This run uses the IHP SG13G2 PDK with a modified .lib file. The gates' delay, capacitance and power values were changed, so the results differ from those of the original IHP SG13G2. The other PDK files (.lef, .gds, wire RC) are unchanged.

### config.mk
export PLATFORM = ihp-sg13g2
export DESIGN_NAME = perm_round_ctrl
export DESIGN_NICKNAME = d
export VERILOG_FILES = /design/src/rtl/perm_round_ctrl.sv
export SDC_FILE = /design/constraint.sdc
export NUM_CORES = 1
export LEC_CHECK = 0
export BUFFER_PORTS_ARGS = -buffer_cell sg13g2_buf_4
export CORE_AREA = 24 24 87 90
export CTS_CLUSTER_DIAMETER = 100
export CTS_CLUSTER_SIZE = 6
export DETAILED_ROUTE_END_ITERATION = 6
export DIE_AREA = 0 0 111 114
export GPL_ROUTABILITY_DRIVEN = 0
export LIB_FILES = /design/modified/sg13g2_stdcell_typ_1p20V_25C.lib
export PLACE_DENSITY = 0.52
export SYNTH_ARGS = -nofsm -noshare
export SYNTH_HDL_FRONTEND = slang
export SYNTH_SLANG_ARGS = --single-unit
### constraint.sdc
create_clock -name clk -period 2.2 [get_ports clk]
set_input_delay 0.22 -clock clk [delete_from_list [all_inputs] [get_ports clk]]
set_output_delay 0.22 -clock clk [all_outputs]
set_load 0.03 [all_outputs]
### src/rtl/perm_round_ctrl.sv
// rtl/perm_round_ctrl.sv - round controller for the iterative permutation state register bank
module perm_round_ctrl #(
  parameter int CNT_W      = 4,
  parameter int MAX_ROUNDS = 12
) (
  input  logic             clk,
  input  logic             rst,
  input  logic             start_i,
  input  logic [CNT_W-1:0] rounds_i,
  input  logic             hold_i,
  input  logic             abort_i,
  input  logic             done_ack_i,
  output logic             ready_o,
  output logic             busy_o,
  output logic             state_en_o,
  output logic             state_sel_o,
  output logic [CNT_W-1:0] round_idx_o,
  output logic             last_round_o,
  output logic             done_o
);

  typedef enum logic [1:0] {
    S_IDLE = 2'd0,
    S_LOAD = 2'd1,
    S_RUN  = 2'd2,
    S_DONE = 2'd3
  } state_t;

  localparam logic [CNT_W-1:0] LP_MAX = CNT_W'(MAX_ROUNDS);
  localparam logic [CNT_W-1:0] LP_ONE = CNT_W'(1);

  state_t           r_state;
  state_t           w_state_nxt;
  logic [CNT_W-1:0] r_cnt;
  logic [CNT_W-1:0] w_cnt_nxt;
  logic [CNT_W-1:0] r_n;
  logic [CNT_W-1:0] w_n_nxt;
  logic [CNT_W-1:0] w_n_clamp;
  logic             w_last;

  assign w_n_clamp = (rounds_i > LP_MAX) ? LP_MAX : rounds_i;
  // Only meaningful in RUN, where N is guaranteed non-zero.
  assign w_last    = (r_cnt == (r_n - LP_ONE));

  always_ff @(posedge clk or negedge rst) begin
    if (!rst) begin
      r_state <= S_IDLE;
      r_cnt   <= '0;
      r_n     <= '0;
    end else begin
      r_state <= w_state_nxt;
      r_cnt   <= w_cnt_nxt;
      r_n     <= w_n_nxt;
    end
  end

  always_comb begin
    w_state_nxt  = r_state;
    w_cnt_nxt    = r_cnt;
    w_n_nxt      = r_n;
    ready_o      = 1'b0;
    busy_o       = 1'b0;
    state_en_o   = 1'b0;
    state_sel_o  = 1'b0;
    round_idx_o  = '0;
    last_round_o = 1'b0;
    done_o       = 1'b0;
    case (r_state)
      S_IDLE: begin
        ready_o   = 1'b1;
        w_cnt_nxt = '0;
        if (start_i) begin
          w_n_nxt     = w_n_clamp;
          w_state_nxt = S_LOAD;
        end
      end
      S_LOAD: begin
        busy_o     = 1'b1;
        state_en_o = 1'b1;
        if (abort_i) begin
          w_state_nxt = S_IDLE;
          w_cnt_nxt   = '0;
        end else if (r_n != '0) begin
          w_state_nxt = S_RUN;
        end else begin
          w_state_nxt = S_DONE;
        end
      end
      S_RUN: begin
        busy_o       = 1'b1;
        state_sel_o  = 1'b1;
        state_en_o   = !hold_i;
        round_idx_o  = r_cnt;
        last_round_o = w_last;
        // Abort outranks both hold and round completion.
        if (abort_i) begin
          w_state_nxt = S_IDLE;
          w_cnt_nxt   = '0;
        end else if (!hold_i) begin
          if (w_last) begin
            w_state_nxt = S_DONE;
            w_cnt_nxt   = '0;
          end else begin
            w_cnt_nxt = r_cnt + LP_ONE;
          end
        end
      end
      S_DONE: begin
        done_o = 1'b1;
        if (abort_i || done_ack_i) begin
          w_state_nxt = S_IDLE;
          w_cnt_nxt   = '0;
        end
      end
      default: begin
        w_state_nxt = S_IDLE;
        w_cnt_nxt   = '0;
      end
    endcase
  end

endmodule
### ihp-sg13g2_excerpts/config.mk
# Some lines of ihp-sg13g2/config.mk
# A value set with ?= is a default, which the design's own settings replace.
export DONT_USE_CELLS += \
sg13g2_lgcp_1 \
sg13g2_sighold \
sg13g2_slgcp_1 \
sg13g2_dfrbp_2
export IO_PLACER_V ?= Metal2
export IO_PLACER_H ?= Metal3
export CORE_MARGIN ?= 17.5
export PLACE_DENSITY ?= 0.65
export MIN_ROUTING_LAYER    ?= Metal2
export MAX_ROUTING_LAYER    ?= Metal5
### ihp-sg13g2_excerpts/tech.lef
# Some lines of ihp-sg13g2/lef/sg13g2_tech.lef
LAYER Metal1
  TYPE ROUTING ;
  DIRECTION HORIZONTAL ;
  PITCH 0.42 ;
  WIDTH 0.16 ;
END Metal1
LAYER Metal2
  TYPE ROUTING ;
  DIRECTION VERTICAL ;
  PITCH 0.48 ;
  WIDTH 0.20 ;
END Metal2
LAYER Metal3
  TYPE ROUTING ;
  DIRECTION HORIZONTAL ;
  PITCH 0.42 ;
  WIDTH 0.20 ;
END Metal3
LAYER Metal4
  TYPE ROUTING ;
  DIRECTION VERTICAL ;
  PITCH 0.48 ;
  WIDTH 0.20 ;
END Metal4
LAYER Metal5
  TYPE ROUTING ;
  DIRECTION HORIZONTAL ;
  PITCH 0.42 ;
  WIDTH 0.20 ;
END Metal5
# Some lines of ihp-sg13g2/lef/sg13g2_stdcell.lef
SITE CoreSite
  CLASS CORE ;
  SIZE 0.48 BY 3.78 ;
END CoreSite
### ihp-sg13g2_excerpts/setRC.tcl
# Some lines of ihp-sg13g2/setRC.tcl
# Resistance in kohm and capacitance in pF, per um of wire. Final timing uses extracted values instead.
set_layer_rc -layer Metal2 -resistance 2.53519E-03 -capacitance 1.69121E-04
set_layer_rc -layer Metal3 -resistance 1.54329E-03 -capacitance 1.82832E-04
set_layer_rc -layer Metal4 -resistance 6.31424E-04 -capacitance 1.66454E-04
set_layer_rc -layer Metal5 -resistance 6.84051E-04 -capacitance 8.57431E-05
set_wire_rc -signal -resistance 2.07259E-03 -capacitance 1.73072E-04
set_wire_rc -clock -resistance 2.48603E-03 -capacitance 1.44812E-04
### ihp-sg13g2_excerpts/modified/cells.lib
/* modified .lib: these are not the original PDK's values */
/* Excerpt of the modified library that the flow read. Cells: for some kinds of gate, the type with
   the most total area after synthesis. It also covers part of the worst setup path after layout.
   Some of that path's arcs have their delay table, with only the index points near the path's slews
   and loads. Of an arc's conditions, only those that set its delay on the path are kept. The other
   tables are samples, cut to their first index points. Other cells, attributes and tables are
   omitted. */
/* /design/modified/sg13g2_stdcell_typ_1p20V_25C.lib (modified) */
library (sg13g2_stdcell_typ_1p20V_25C) {
  delay_model : table_lookup;
  capacitive_load_unit (1,pf);
  leakage_power_unit : "1pW";
  time_unit : "1ns";
  voltage_unit : "1V";
  nom_voltage : 1.2;
  power_lut_template (POWER_7x7ds1) {
    variable_1 : input_transition_time;
    variable_2 : total_output_net_capacitance;
  }
  lu_table_template (TIMING_DELAY_7x7ds1) {
    variable_1 : input_net_transition;
    variable_2 : total_output_net_capacitance;
  }
  power_lut_template (passive_POWER_7x1ds1) {
    variable_1 : input_transition_time;
  }
  cell (sg13g2_a221oi_1) {
    area : 14.5152;
    cell_leakage_power : 301.505;
    pin (Y) {
      direction : "output";
      function : "!((A1*A2)+(B1*B2)+C1)";
      timing () {
        related_pin : "C1";
        timing_sense : negative_unate;
        timing_type : combinational;
        when : "(!A1 * !A2 * B1 * !B2)";
        cell_fall (TIMING_DELAY_7x7ds1) {
          index_1 ("0.0186, 0.0966");
          index_2 ("0.001, 0.0234");
          values ( \
            "0.0427824, 0.13032", \
            "0.0854185, 0.209511" \
          );
        }
      }
    }
    pin (A1) {
      direction : "input";
      capacitance : 0.00207658;
    }
    pin (A2) {
      direction : "input";
      capacitance : 0.00210173;
    }
    pin (B1) {
      direction : "input";
      capacitance : 0.00204717;
    }
    pin (B2) {
      direction : "input";
      capacitance : 0.00211441;
    }
    pin (C1) {
      direction : "input";
      capacitance : 0.00199913;
    }
  }
  cell (sg13g2_and2_1) {
    area : 9.072;
    cell_leakage_power : 148.619;
    pin (X) {
      direction : "output";
      function : "(A*B)";
      timing () {
        related_pin : "A";
        timing_sense : positive_unate;
        timing_type : combinational;
        cell_rise (TIMING_DELAY_7x7ds1) {
          index_1 ("0.0186, 0.0966");
          index_2 ("0.001, 0.0234, 0.039");
          values ( \
            "0.0967943, 0.19722, 0.261026", \
            "0.143791, 0.245638, 0.309333" \
          );
        }
      }
    }
    pin (A) {
      direction : "input";
      capacitance : 0.00233916;
    }
    pin (B) {
      direction : "input";
      capacitance : 0.00233323;
    }
  }
  cell (sg13g2_buf_4) {
    area : 14.5152;
    pin (X) {
      direction : "output";
      function : "A";
      timing () {
        related_pin : "A";
        timing_sense : positive_unate;
        timing_type : combinational;
        cell_rise (TIMING_DELAY_7x7ds1) {
          index_1 ("0.0186, 0.0966");
          index_2 ("0.001, 0.0936");
          values ( \
            "0.0857439, 0.177231", \
            "0.1362, 0.229118" \
          );
        }
      }
    }
    pin (A) {
      direction : "input";
      capacitance : 0.00359109;
    }
  }
  cell (sg13g2_buf_8) {
    area : 23.5872;
    cell_leakage_power : 651.129;
    pin (X) {
      direction : "output";
      function : "A";
    }
    pin (A) {
      direction : "input";
      capacitance : 0.00830881;
    }
  }
  cell (sg13g2_dfrbpq_1) {
    area : 48.9888;
    cell_leakage_power : 827.036;
    pin (Q) {
      direction : "output";
      function : "IQ";
      timing () {
        related_pin : "CLK";
        timing_sense : non_unate;
        timing_type : rising_edge;
        cell_rise (TIMING_DELAY_7x7ds1) {
          index_1 ("0.0186, 0.0966");
          index_2 ("0.0234, 0.039");
          values ( \
            "0.243712, 0.291359", \
            "0.285672, 0.333447" \
          );
        }
      }
    }
    pin (CLK) {
      direction : "input";
      capacitance : 0.00229883;
      internal_power () {
        rise_power (passive_POWER_7x1ds1) {
          index_1 ("0.0186, 0.0966, 0.174");
          values ( \
            "0.0130352, 0.0125794, 0.0126105" \
          );
        }
      }
    }
    pin (D) {
      direction : "input";
      capacitance : 0.00117828;
    }
    pin (RESET_B) {
      direction : "input";
      capacitance : 0.00422193;
    }
    ff (IQ,IQN) {
      clear : "RESET_B'";
      clocked_on : "CLK";
      next_state : "D";
    }
  }
  cell (sg13g2_inv_1) {
    area : 5.4432;
    cell_leakage_power : 78.754;
    pin (Y) {
      direction : "output";
      function : "!(A)";
      timing () {
        related_pin : "A";
        timing_sense : negative_unate;
        timing_type : combinational;
        cell_rise (TIMING_DELAY_7x7ds1) {
          index_1 ("0.0186, 0.0966, 0.174");
          index_2 ("0.001, 0.0234");
          values ( \
            "0.0347543, 0.143476", \
            "0.0673184, 0.215271", \
            "0.0835862, 0.272141" \
          );
        }
      }
    }
    pin (A) {
      direction : "input";
      capacitance : 0.00278143;
    }
  }
  cell (sg13g2_mux2_1) {
    area : 18.144;
    cell_leakage_power : 214.315;
    pin (X) {
      direction : "output";
      function : "(!S*A0)+(S*A1)";
      timing () {
        related_pin : "A0";
        timing_sense : positive_unate;
        timing_type : combinational;
        cell_rise (TIMING_DELAY_7x7ds1) {
          index_1 ("0.0186, 0.0966");
          index_2 ("0.001, 0.0234");
          values ( \
            "0.134529, 0.254782", \
            "0.195002, 0.315822" \
          );
        }
      }
    }
    pin (A0) {
      direction : "input";
      capacitance : 0.00194638;
    }
    pin (A1) {
      direction : "input";
      capacitance : 0.00201923;
    }
    pin (S) {
      direction : "input";
      capacitance : 0.00353522;
    }
  }
  cell (sg13g2_nand3_1) {
    area : 9.072;
    cell_leakage_power : 140.368;
    pin (Y) {
      direction : "output";
      function : "!(A*B*C)";
      timing () {
        related_pin : "A";
        timing_sense : negative_unate;
        timing_type : combinational;
        cell_rise (TIMING_DELAY_7x7ds1) {
          index_1 ("0.0186, 0.0966, 0.174");
          index_2 ("0.001, 0.0234");
          values ( \
            "0.033048, 0.115309", \
            "0.0635895, 0.170755", \
            "0.0787448, 0.214815" \
          );
        }
      }
      internal_power () {
        related_pin : "C";
        rise_power (POWER_7x7ds1) {
          index_1 ("0.0186, 0.0966, 0.174");
          index_2 ("0.001, 0.0234");
          values ( \
            "0.00239822, 0.00241038", \
            "0.00218173, 0.00230158", \
            "0.00224279, 0.00224406" \
          );
        }
      }
    }
    pin (A) {
      direction : "input";
      capacitance : 0.00210223;
    }
    pin (B) {
      direction : "input";
      capacitance : 0.00219693;
    }
    pin (C) {
      direction : "input";
      capacitance : 0.00217479;
    }
  }
  cell (sg13g2_nor2_1) {
    area : 7.2576;
    cell_leakage_power : 141.799;
    pin (Y) {
      direction : "output";
      function : "!(A+B)";
      timing () {
        related_pin : "B";
        timing_sense : negative_unate;
        timing_type : combinational;
        cell_rise (TIMING_DELAY_7x7ds1) {
          index_1 ("0.0966, 0.174");
          index_2 ("0.001, 0.0234, 0.039");
          values ( \
            "0.0711483, 0.247889, 0.357925", \
            "0.0862225, 0.288468, 0.400073" \
          );
        }
      }
      internal_power () {
        related_pin : "B";
        rise_power (POWER_7x7ds1) {
          index_1 ("0.0186, 0.0966");
          index_2 ("0.001, 0.0234, 0.039");
          values ( \
            "0.00203968, 0.00242118, 0.00242347", \
            "0.00196351, 0.00218989, 0.00222233" \
          );
        }
      }
    }
    pin (A) {
      direction : "input";
      capacitance : 0.00307109;
    }
    pin (B) {
      direction : "input";
      capacitance : 0.00294825;
    }
  }
  cell (sg13g2_o21ai_1) {
    area : 9.072;
    cell_leakage_power : 119.042;
    pin (Y) {
      direction : "output";
      function : "!((A1+A2)*B1)";
      timing () {
        related_pin : "A1";
        timing_sense : negative_unate;
        timing_type : combinational;
        cell_rise (TIMING_DELAY_7x7ds1) {
          index_1 ("0.0186, 0.0966");
          index_2 ("0.001, 0.0234, 0.039");
          values ( \
            "0.082215, 0.275061, 0.40711", \
            "0.117278, 0.314919, 0.447317" \
          );
        }
      }
    }
    pin (A1) {
      direction : "input";
      capacitance : 0.00259609;
    }
    pin (A2) {
      direction : "input";
      capacitance : 0.00257226;
    }
    pin (B1) {
      direction : "input";
      capacitance : 0.00247142;
    }
  }
  cell (sg13g2_or4_1) {
    area : 14.5152;
    cell_leakage_power : 109.216;
    pin (X) {
      direction : "output";
      function : "(A+B+C+D)";
      timing () {
        related_pin : "A";
        timing_sense : positive_unate;
        timing_type : combinational;
        cell_fall (TIMING_DELAY_7x7ds1) {
          index_1 ("0.0966, 0.174, 0.3294");
          index_2 ("0.0234, 0.039, 0.0648");
          values ( \
            "0.296461, 0.337826, 0.39897", \
            "0.315781, 0.356797, 0.418557", \
            "0.345808, 0.387538, 0.449609" \
          );
        }
      }
    }
    pin (A) {
      direction : "input";
      capacitance : 0.00217379;
    }
    pin (B) {
      direction : "input";
      capacitance : 0.00209761;
    }
    pin (C) {
      direction : "input";
      capacitance : 0.00207009;
    }
    pin (D) {
      direction : "input";
      capacitance : 0.00200112;
    }
  }
  cell (sg13g2_xnor2_1) {
    area : 14.5152;
    cell_leakage_power : 192.819;
    pin (Y) {
      direction : "output";
      function : "!(A^B)";
    }
    pin (A) {
      direction : "input";
      capacitance : 0.00432878;
    }
    pin (B) {
      direction : "input";
      capacitance : 0.003918;
    }
  }
  cell (sg13g2_xor2_1) {
    area : 14.5152;
    pin (X) {
      direction : "output";
      function : "(A^B)";
      timing () {
        related_pin : "B";
        timing_sense : positive_unate;
        timing_type : combinational;
        when : "!A";
        cell_rise (TIMING_DELAY_7x7ds1) {
          index_1 ("0.0186, 0.0966, 0.174, 0.3294");
          index_2 ("0.001, 0.0234, 0.039");
          values ( \
            "0.128757, 0.349757, 0.502613", \
            "0.182623, 0.407358, 0.561509", \
            "0.219245, 0.444111, 0.598244", \
            "0.273315, 0.498733, 0.653234" \
          );
        }
      }
    }
    pin (A) {
      direction : "input";
      capacitance : 0.00442386;
    }
    pin (B) {
      direction : "input";
      capacitance : 0.00395442;
    }
  }
}
Results with the modified .lib:
# Word level (Yosys, flattened, before mapping)
# Cells that the tools add are included.
[classes]
add_sub_neg = 2
magnitude_cmp = 1
eq_ne = 9
n_mux = 22
reduce_logical = 8
[ops]
columns = ["operator", "n"]
rows = [
  ["two-way mux 4 bit", 7],
  ["case mux 4 bit (4 select lines)", 1],
  ["two-way mux 2 bit", 6],
  ["case mux 2 bit (4 select lines)", 1],
  ["two-way mux 1 bit", 6],
  ["inequality test 2 bit (second input constant)", 3],
  ["inequality test 3 bit (second input constant)", 2],
  ["adder 4 x 1 -> 4 bit (second input constant)", 1],
  ["equality test 2 bit (second input constant)", 2],
  ["equality test 4 bit", 1],
  ["> comparator 4 bit (second input constant)", 1],
  ["AND reduction 4 bit", 1],
  ["nonzero test 4 bit", 1],
  ["subtractor 4 x 1 -> 4 bit (second input constant)", 1],
  ["AND reduction 3 bit", 1],
  ["equality test 2 x 1 -> 1 bit (second input constant)", 1],
  ["zero test 2 bit", 1],
  ["case mux 1 bit (2 select lines)", 1],
  ["AND reduction 2 bit", 1],
  ["OR reduction 2 bit", 1],
  ["zero test 1 bit", 1],
  ["logical OR 1 bit", 1],
]
[totals]
reg_bits = 10
inputBits = 10
out_inout_bits = 10
wordCells = 45

# Longest topological paths before layout
[logic_depth]
depth_word = 6
mapped_depth = 8
depth_no_buf = 7

# Worst setup path after synthesis
# OpenSTA, ideal clock, no wires.
[synth_timing]
path_kind = "flip-flop to output port"
from = "register r_cnt[2]"
to = "output last_round_o"
arrival_ns = 1.128
t_required_ns = 1.980
path_slack_ns = 0.852
stages_incl_launch_ff = 6
cell_sequence = "dfrbpq_1 xor2_1 a221oi_1 or4_1 buf_8 nor2_1"
[synth_between]
elab_chain_cells = 2
[synth_lines]
columns = ["element", "line_no", "rtl"]
rows = [
  ["start, declared", "34", "logic [CNT_W-1:0] r_cnt;"],
  ["start signal, assigned", "52", "r_cnt <= w_cnt_nxt;"],
  ["equality test 4 bit", "43", "assign w_last = (r_cnt == (r_n - LP_ONE));"],
  ["two-way mux 1 bit", "68", "case (r_state)"],
  ["end, declared", "18", "output logic last_round_o,"],
]
# Every way passes these cells.

# Worst setup path after layout
# Ends and elaborated chain as after synthesis.

# The excerpt's cells in the synthesized netlist
[synth_cells_by_type]
columns = ["cell_type", "n", "area_um2"]
rows = [
  ["dfrbpq_1", 10, 489.9],
  ["nand3_1", 8, 72.6],
  ["nor2_1", 8, 58.1],
  ["and2_1", 6, 54.4],
  ["o21ai_1", 5, 45.4],
  ["xnor2_1", 3, 43.5],
  ["mux2_1", 2, 36.3],
  ["a221oi_1", 2, 29.0],
  ["buf_8", 1, 23.6],
  ["inv_1", 3, 16.3],
  ["or4_1", 1, 14.5],
  ["xor2_1", 1, 14.5],
  ["types not in the excerpt (15)", 34, 313.9],
  ["all cells", 84, 1212.0],
]

# Worst setup path after layout, arc by arc
# Extracted parasitics: loads include the wires, and delays are computed at the effective capacitance, not at the whole load.
[layout_path_start]
path_kind = "flip-flop to output port"
launch_clk_at_ns = 0.2036
[layout_arcs]
columns = ["cell_type", "pins", "edge_in_out", "wire_delay_in_ns", "in_slew_ns", "fanout", "output_load_pF", "cell_delay_ns", "out_arrival_ns"]
rows = [
  ["dfrbpq_1", "CLK->Q", "rise->rise", 0.0000, 0.0780, 7, 0.0313, 0.2996, 0.5032],
  ["xor2_1", "B->X", "rise->rise", 0.0008, 0.1459, 1, 0.0024, 0.2200, 0.7240],
  ["a221oi_1", "C1->Y", "rise->fall", 0.0000, 0.0914, 2, 0.0091, 0.1264, 0.8504],
  ["or4_1", "A->X", "fall->fall", 0.0001, 0.1678, 8, 0.0259, 0.3207, 1.1712],
  ["nor2_1", "B->Y", "fall->rise", 0.0002, 0.1102, 1, 0.0051, 0.1067, 1.2781],
  ["buf_4", "A->X", "rise->rise", 0.0000, 0.0920, 1, 0.0349, 0.1669, 1.4451],
]
[layout_path_end]
arrival_ns = 1.4456
t_required_ns = 1.9800
path_slack_ns = 0.5344

Results with the modified .lib:
==> flow_results.xml <==
<?xml version="1.0" encoding="UTF-8"?>
<metrics>
  <group name="outcome">
    <metric name="result_of_the_run" unit="">finished clean</metric>
  </group>
  <group name="power">
    <metric name="report.power.total" unit="W">0.0007752</metric>
    <metric name="vdd_ir_drop_max" unit="mV">2.709</metric>
    <metric name="power-per-cell-area" unit="nW/um^2">520.4</metric>
    <metric name="p_leak" unit="nW">230.7</metric>
  </group>
  <group name="synthesis">
    <metric name="synth_commonest_cells" unit="">sg13g2_dfrbpq_1, sg13g2_nand2_1, sg13g2_nand3_1, sg13g2_nor2_1</metric>
    <metric name="syn_nets" unit="">94</metric>
    <metric name="synthMostInstantiatedCell" unit="">sg13g2_dfrbpq_1</metric>
    <metric name="yosys_most_used_dff" unit="">sg13g2_dfrbpq_1</metric>
    <metric name="ys_ff_latch" unit="">10</metric>
    <metric name="avgSynthCellArea" unit="sq um">14.43</metric>
    <metric name="library_cells_used_by_synthesis" unit="">27</metric>
    <metric name="cell_types_with_the_largest_area_share_after_synthesis" unit="">sg13g2_dfrbpq_1, sg13g2_nand3_1, sg13g2_nand4_1</metric>
    <metric name="synth_sequential_area_ratio" unit="">0.4042</metric>
    <metric name="cell_area_after_synthesis" unit="sq um">1212</metric>
    <metric name="synth.top_cell.area_share" unit="">0.4042</metric>
    <metric name="synthesis.instances" unit="">84</metric>
    <metric name="synth_warnings" unit="">1</metric>
    <metric name="synth_top_cell_by_area" unit="">sg13g2_dfrbpq_1</metric>
  </group>
  <group name="detailed_routing">
    <metric name="detail_route.wirelength" unit="microns">2632</metric>
    <metric name="dr_total_vias" unit="">620</metric>
    <metric name="route.antenna.remaining_nets" unit="">0</metric>
    <metric name="drt_first_pass_iters" unit="">4</metric>
    <metric name="route.detailed.wl_per_inst" unit="microns">25.07</metric>
    <metric name="number_of_drc_violations_after_detailed_routing_iteration_0" unit="">32</metric>
    <metric name="drt-vias-per-instance" unit="">5.905</metric>
    <metric name="drcViolationCount" unit="">0</metric>
  </group>
  <group name="grt">
    <metric name="grt_first_pass_wirelength" unit="microns">4168</metric>
    <metric name="grt_pass1_vias" unit="">646</metric>
    <metric name="grt_start_max_net_pins" unit="">9</metric>
    <metric name="initial_antenna_violation_count" unit="">0</metric>
    <metric name="grt_overflow" unit="">0</metric>
    <metric name="grtUsageTotal" unit="">0.03073</metric>
  </group>
  <group name="cts">
    <metric name="cts-root-buf" unit="">sg13g2_buf_2</metric>
    <metric name="cts_resized" unit="">0</metric>
    <metric name="clockBufferDepth" unit="">2</metric>
    <metric name="clkTransAtPathRegs" unit="ns">0.08</metric>
    <metric name="cts_buffers" unit="">3</metric>
    <metric name="clock_sinks" unit="">10</metric>
    <metric name="cts_tree" unit="">done</metric>
    <metric name="postCtsSetupBuffers" unit="">0</metric>
    <metric name="clk-insertion-delay-late" unit="ns">0.20</metric>
    <metric name="cts_hold_repair.buffers" unit="">0</metric>
    <metric name="clock_tree.htree_level_count" unit="">1</metric>
  </group>
  <group name="setup_path">
    <metric name="worst_r2r_startpoint" unit="">r_cnt[2]</metric>
    <metric name="worstPathCellList" unit="">xor2_1 -&gt; a221oi_1 -&gt; or4_1 -&gt; nor2_1 -&gt; buf_4</metric>
    <metric name="worstSetupEndpointType" unit="">primary output</metric>
    <metric name="path_max_fanout" unit="">8</metric>
    <metric name="critical_path.n_buffers_inverters" unit="">1</metric>
    <metric name="cp_data_required_time" unit="ns">1.98</metric>
    <metric name="setup.worst_path.class" unit="">register to primary output</metric>
    <metric name="cpMaxStageDelayCell" unit="">sg13g2_or4_1</metric>
    <metric name="critical_path.startpoint_type" unit="">register</metric>
    <metric name="critical-path-max-stage-delay" unit="ns">0.32</metric>
    <metric name="rr_worst_depth" unit="">5</metric>
    <metric name="timing.critical_path.max_delay_family" unit="">simple AND/OR/NAND/NOR gates</metric>
    <metric name="reg2reg_setup_slack" unit="ns">0.77</metric>
    <metric name="reg2reg_to" unit="">r_cnt[1]</metric>
    <metric name="timing.critical_path.arrival" unit="ns">1.45</metric>
  </group>
  <group name="die">
    <metric name="die_height" unit="microns">114</metric>
    <metric name="dieWidth" unit="microns">111</metric>
    <metric name="top_ports" unit="">20</metric>
    <metric name="core.rowCount" unit="">16</metric>
    <metric name="die-area" unit="sq um">12650</metric>
    <metric name="taps" unit="">0</metric>
    <metric name="floorplan_core_area" unit="sq um">3803</metric>
    <metric name="start_util" unit="">0.3187</metric>
  </group>
  <group name="hold_path">
    <metric name="hold-path-endpoint" unit="">r_state[1]</metric>
    <metric name="hold_path_depth" unit="">2</metric>
    <metric name="hold_path.class" unit="">input port to register</metric>
    <metric name="min-delay-start" unit="">abort_i</metric>
  </group>
  <group name="placed_design">
    <metric name="place.port_buffers" unit="">19</metric>
    <metric name="dp_cells" unit="">102</metric>
    <metric name="final_hpwl_from_detailed_placement" unit="microns">2152</metric>
  </group>
  <group name="timing">
    <metric name="finalSetupViolCount" unit="">0</metric>
    <metric name="totalNegativeSetupSlack" unit="ns">0</metric>
    <metric name="skew" unit="ns">0.01439</metric>
    <metric name="relSlewSlack" unit="">0.8800</metric>
    <metric name="unrepaired_setup_endpoints_after_global_routing" unit="">false</metric>
    <metric name="report.final.slew_viol_count" unit="">0</metric>
    <metric name="timing_worst_slew_pin_value" unit="ns">0.3010</metric>
    <metric name="timing.fmax" unit="GHz">0.6004</metric>
    <metric name="min_period_over_period" unit="">0.7571</metric>
    <metric name="finalHoldViolations" unit="">0</metric>
    <metric name="drv_fanout" unit="">0</metric>
    <metric name="finalCriticalPeriod" unit="ns">1.666</metric>
  </group>
  <group name="run">
    <metric name="max_cap_viol_count" unit="">0</metric>
  </group>
  <group name="layout">
    <metric name="fraction_of_layout_instances_using_a_drive_strength_above_1" unit="">0.2381</metric>
    <metric name="areaGrowthSynthToFinish" unit="%">22.90</metric>
    <metric name="finish.utilization" unit="">0.3917</metric>
    <metric name="num_antenna_cells" unit="">0</metric>
    <metric name="fillers" unit="">242</metric>
    <metric name="final-instance-count-excl-fill" unit="">105</metric>
    <metric name="finish.net_count" unit="">117</metric>
  </group>
</metrics>
worst max path at each step:
stage                     slack [ns]            to  depth (start not counted)  startpoint
after floorplan                 0.85  last_round_o                          5    r_cnt[2]
after global placement          0.79  last_round_o                          5    r_cnt[0]
after detailed placement        0.77  last_round_o                          5      r_n[0]
after CTS                       0.53  last_round_o                          5    r_cnt[2]
after global routing            0.36  last_round_o                          5    r_cnt[2]
final                           0.53  last_round_o                          5    r_cnt[2]
state kept, by name, summed over array words and instances (netlist names):
signal / cells
r_cnt: 4
r_n: 4
r_state: 2
report_power, final:
group / total, W / switching [W] / internal (W)
sequential: 0.000413 / 0.0000392 / 0.000374
combinational: 0.000298 / 0.000158 / 0.000139
clock: 0.0000641 / 0.0000373 / 0.0000265
cell families (layout without fill, tap and decap cells):
kind of cell / after synthesis / in the layout / synth area share
xor+xnor: 4 / 4 / 0.04791
buf+inv: 8 / 29 / 0.06138
simple gates: 51 / 51 / 0.3788
mux: 2 / 2 / 0.02994
flops: 10 / 10 / 0.4042
compound gates: 9 / 9 / 0.07782
worst register-to-register path, stage by stage, from the launching register on:
cell	delay, ns
sg13g2_dfrbpq_1	0.28
sg13g2_xor2_1	0.21
sg13g2_a221oi_1	0.26
sg13g2_or4_1	0.26
sg13g2_nand4_1	0.17
sg13g2_nand3_1	0.10
area by class of cell:
| type | count | area, sq um | share of cell area |
|---|---|---|---|
| Clock buffer | 3 | 27.22 | 0.01827 |
| Inverter | 5 | 34.47 | 0.02314 |
| Multi-Input combinational cell | 66 | 647.7 | 0.4348 |
| Sequential cell | 10 | 489.9 | 0.3289 |
| Timing Repair Buffer | 21 | 290.3 | 0.1949 |
metal layers:
metal,vias to the layer above,GRT usage,wire (microns)
Metal1,345,-,-
Metal2,269,0.08562,1637
Metal4,0,0,17
Metal3,6,0.04319,977
Metal5,-,0,0
metrics by stage:
stage / worst slack [ns] / hold WS [ns] / instance area (sq um)
global route: 0.3633 / 0.1850 / 1490
finish: 0.5344 / 0.1983 / 1490
global placement: 0.7883 / 0.4095 / 1462
CTS: 0.5314 / 0.1930 / 1490
floorplan: 0.8518 / 0.2875 / 1212
detailed placement: 0.7680 / 0.4070 / 1462
cells in the final DEF, fill, tap and decap left out, drive strengths merged:
cell type / instances
a21oi: 1
a221oi: 2
a22oi: 1
and2: 6
and3: 1
buf: 24
dfrbpq: 10
inv: 5
mux2: 2
nand2: 9
nand2b: 4
nand3: 8
nand4: 6
nor2: 8
nor2b: 3
nor3: 2
nor4: 2
o21ai: 5
or2: 1
or4: 1
xnor2: 3
xor2: 1
Power figures use the tool's default switching activity.
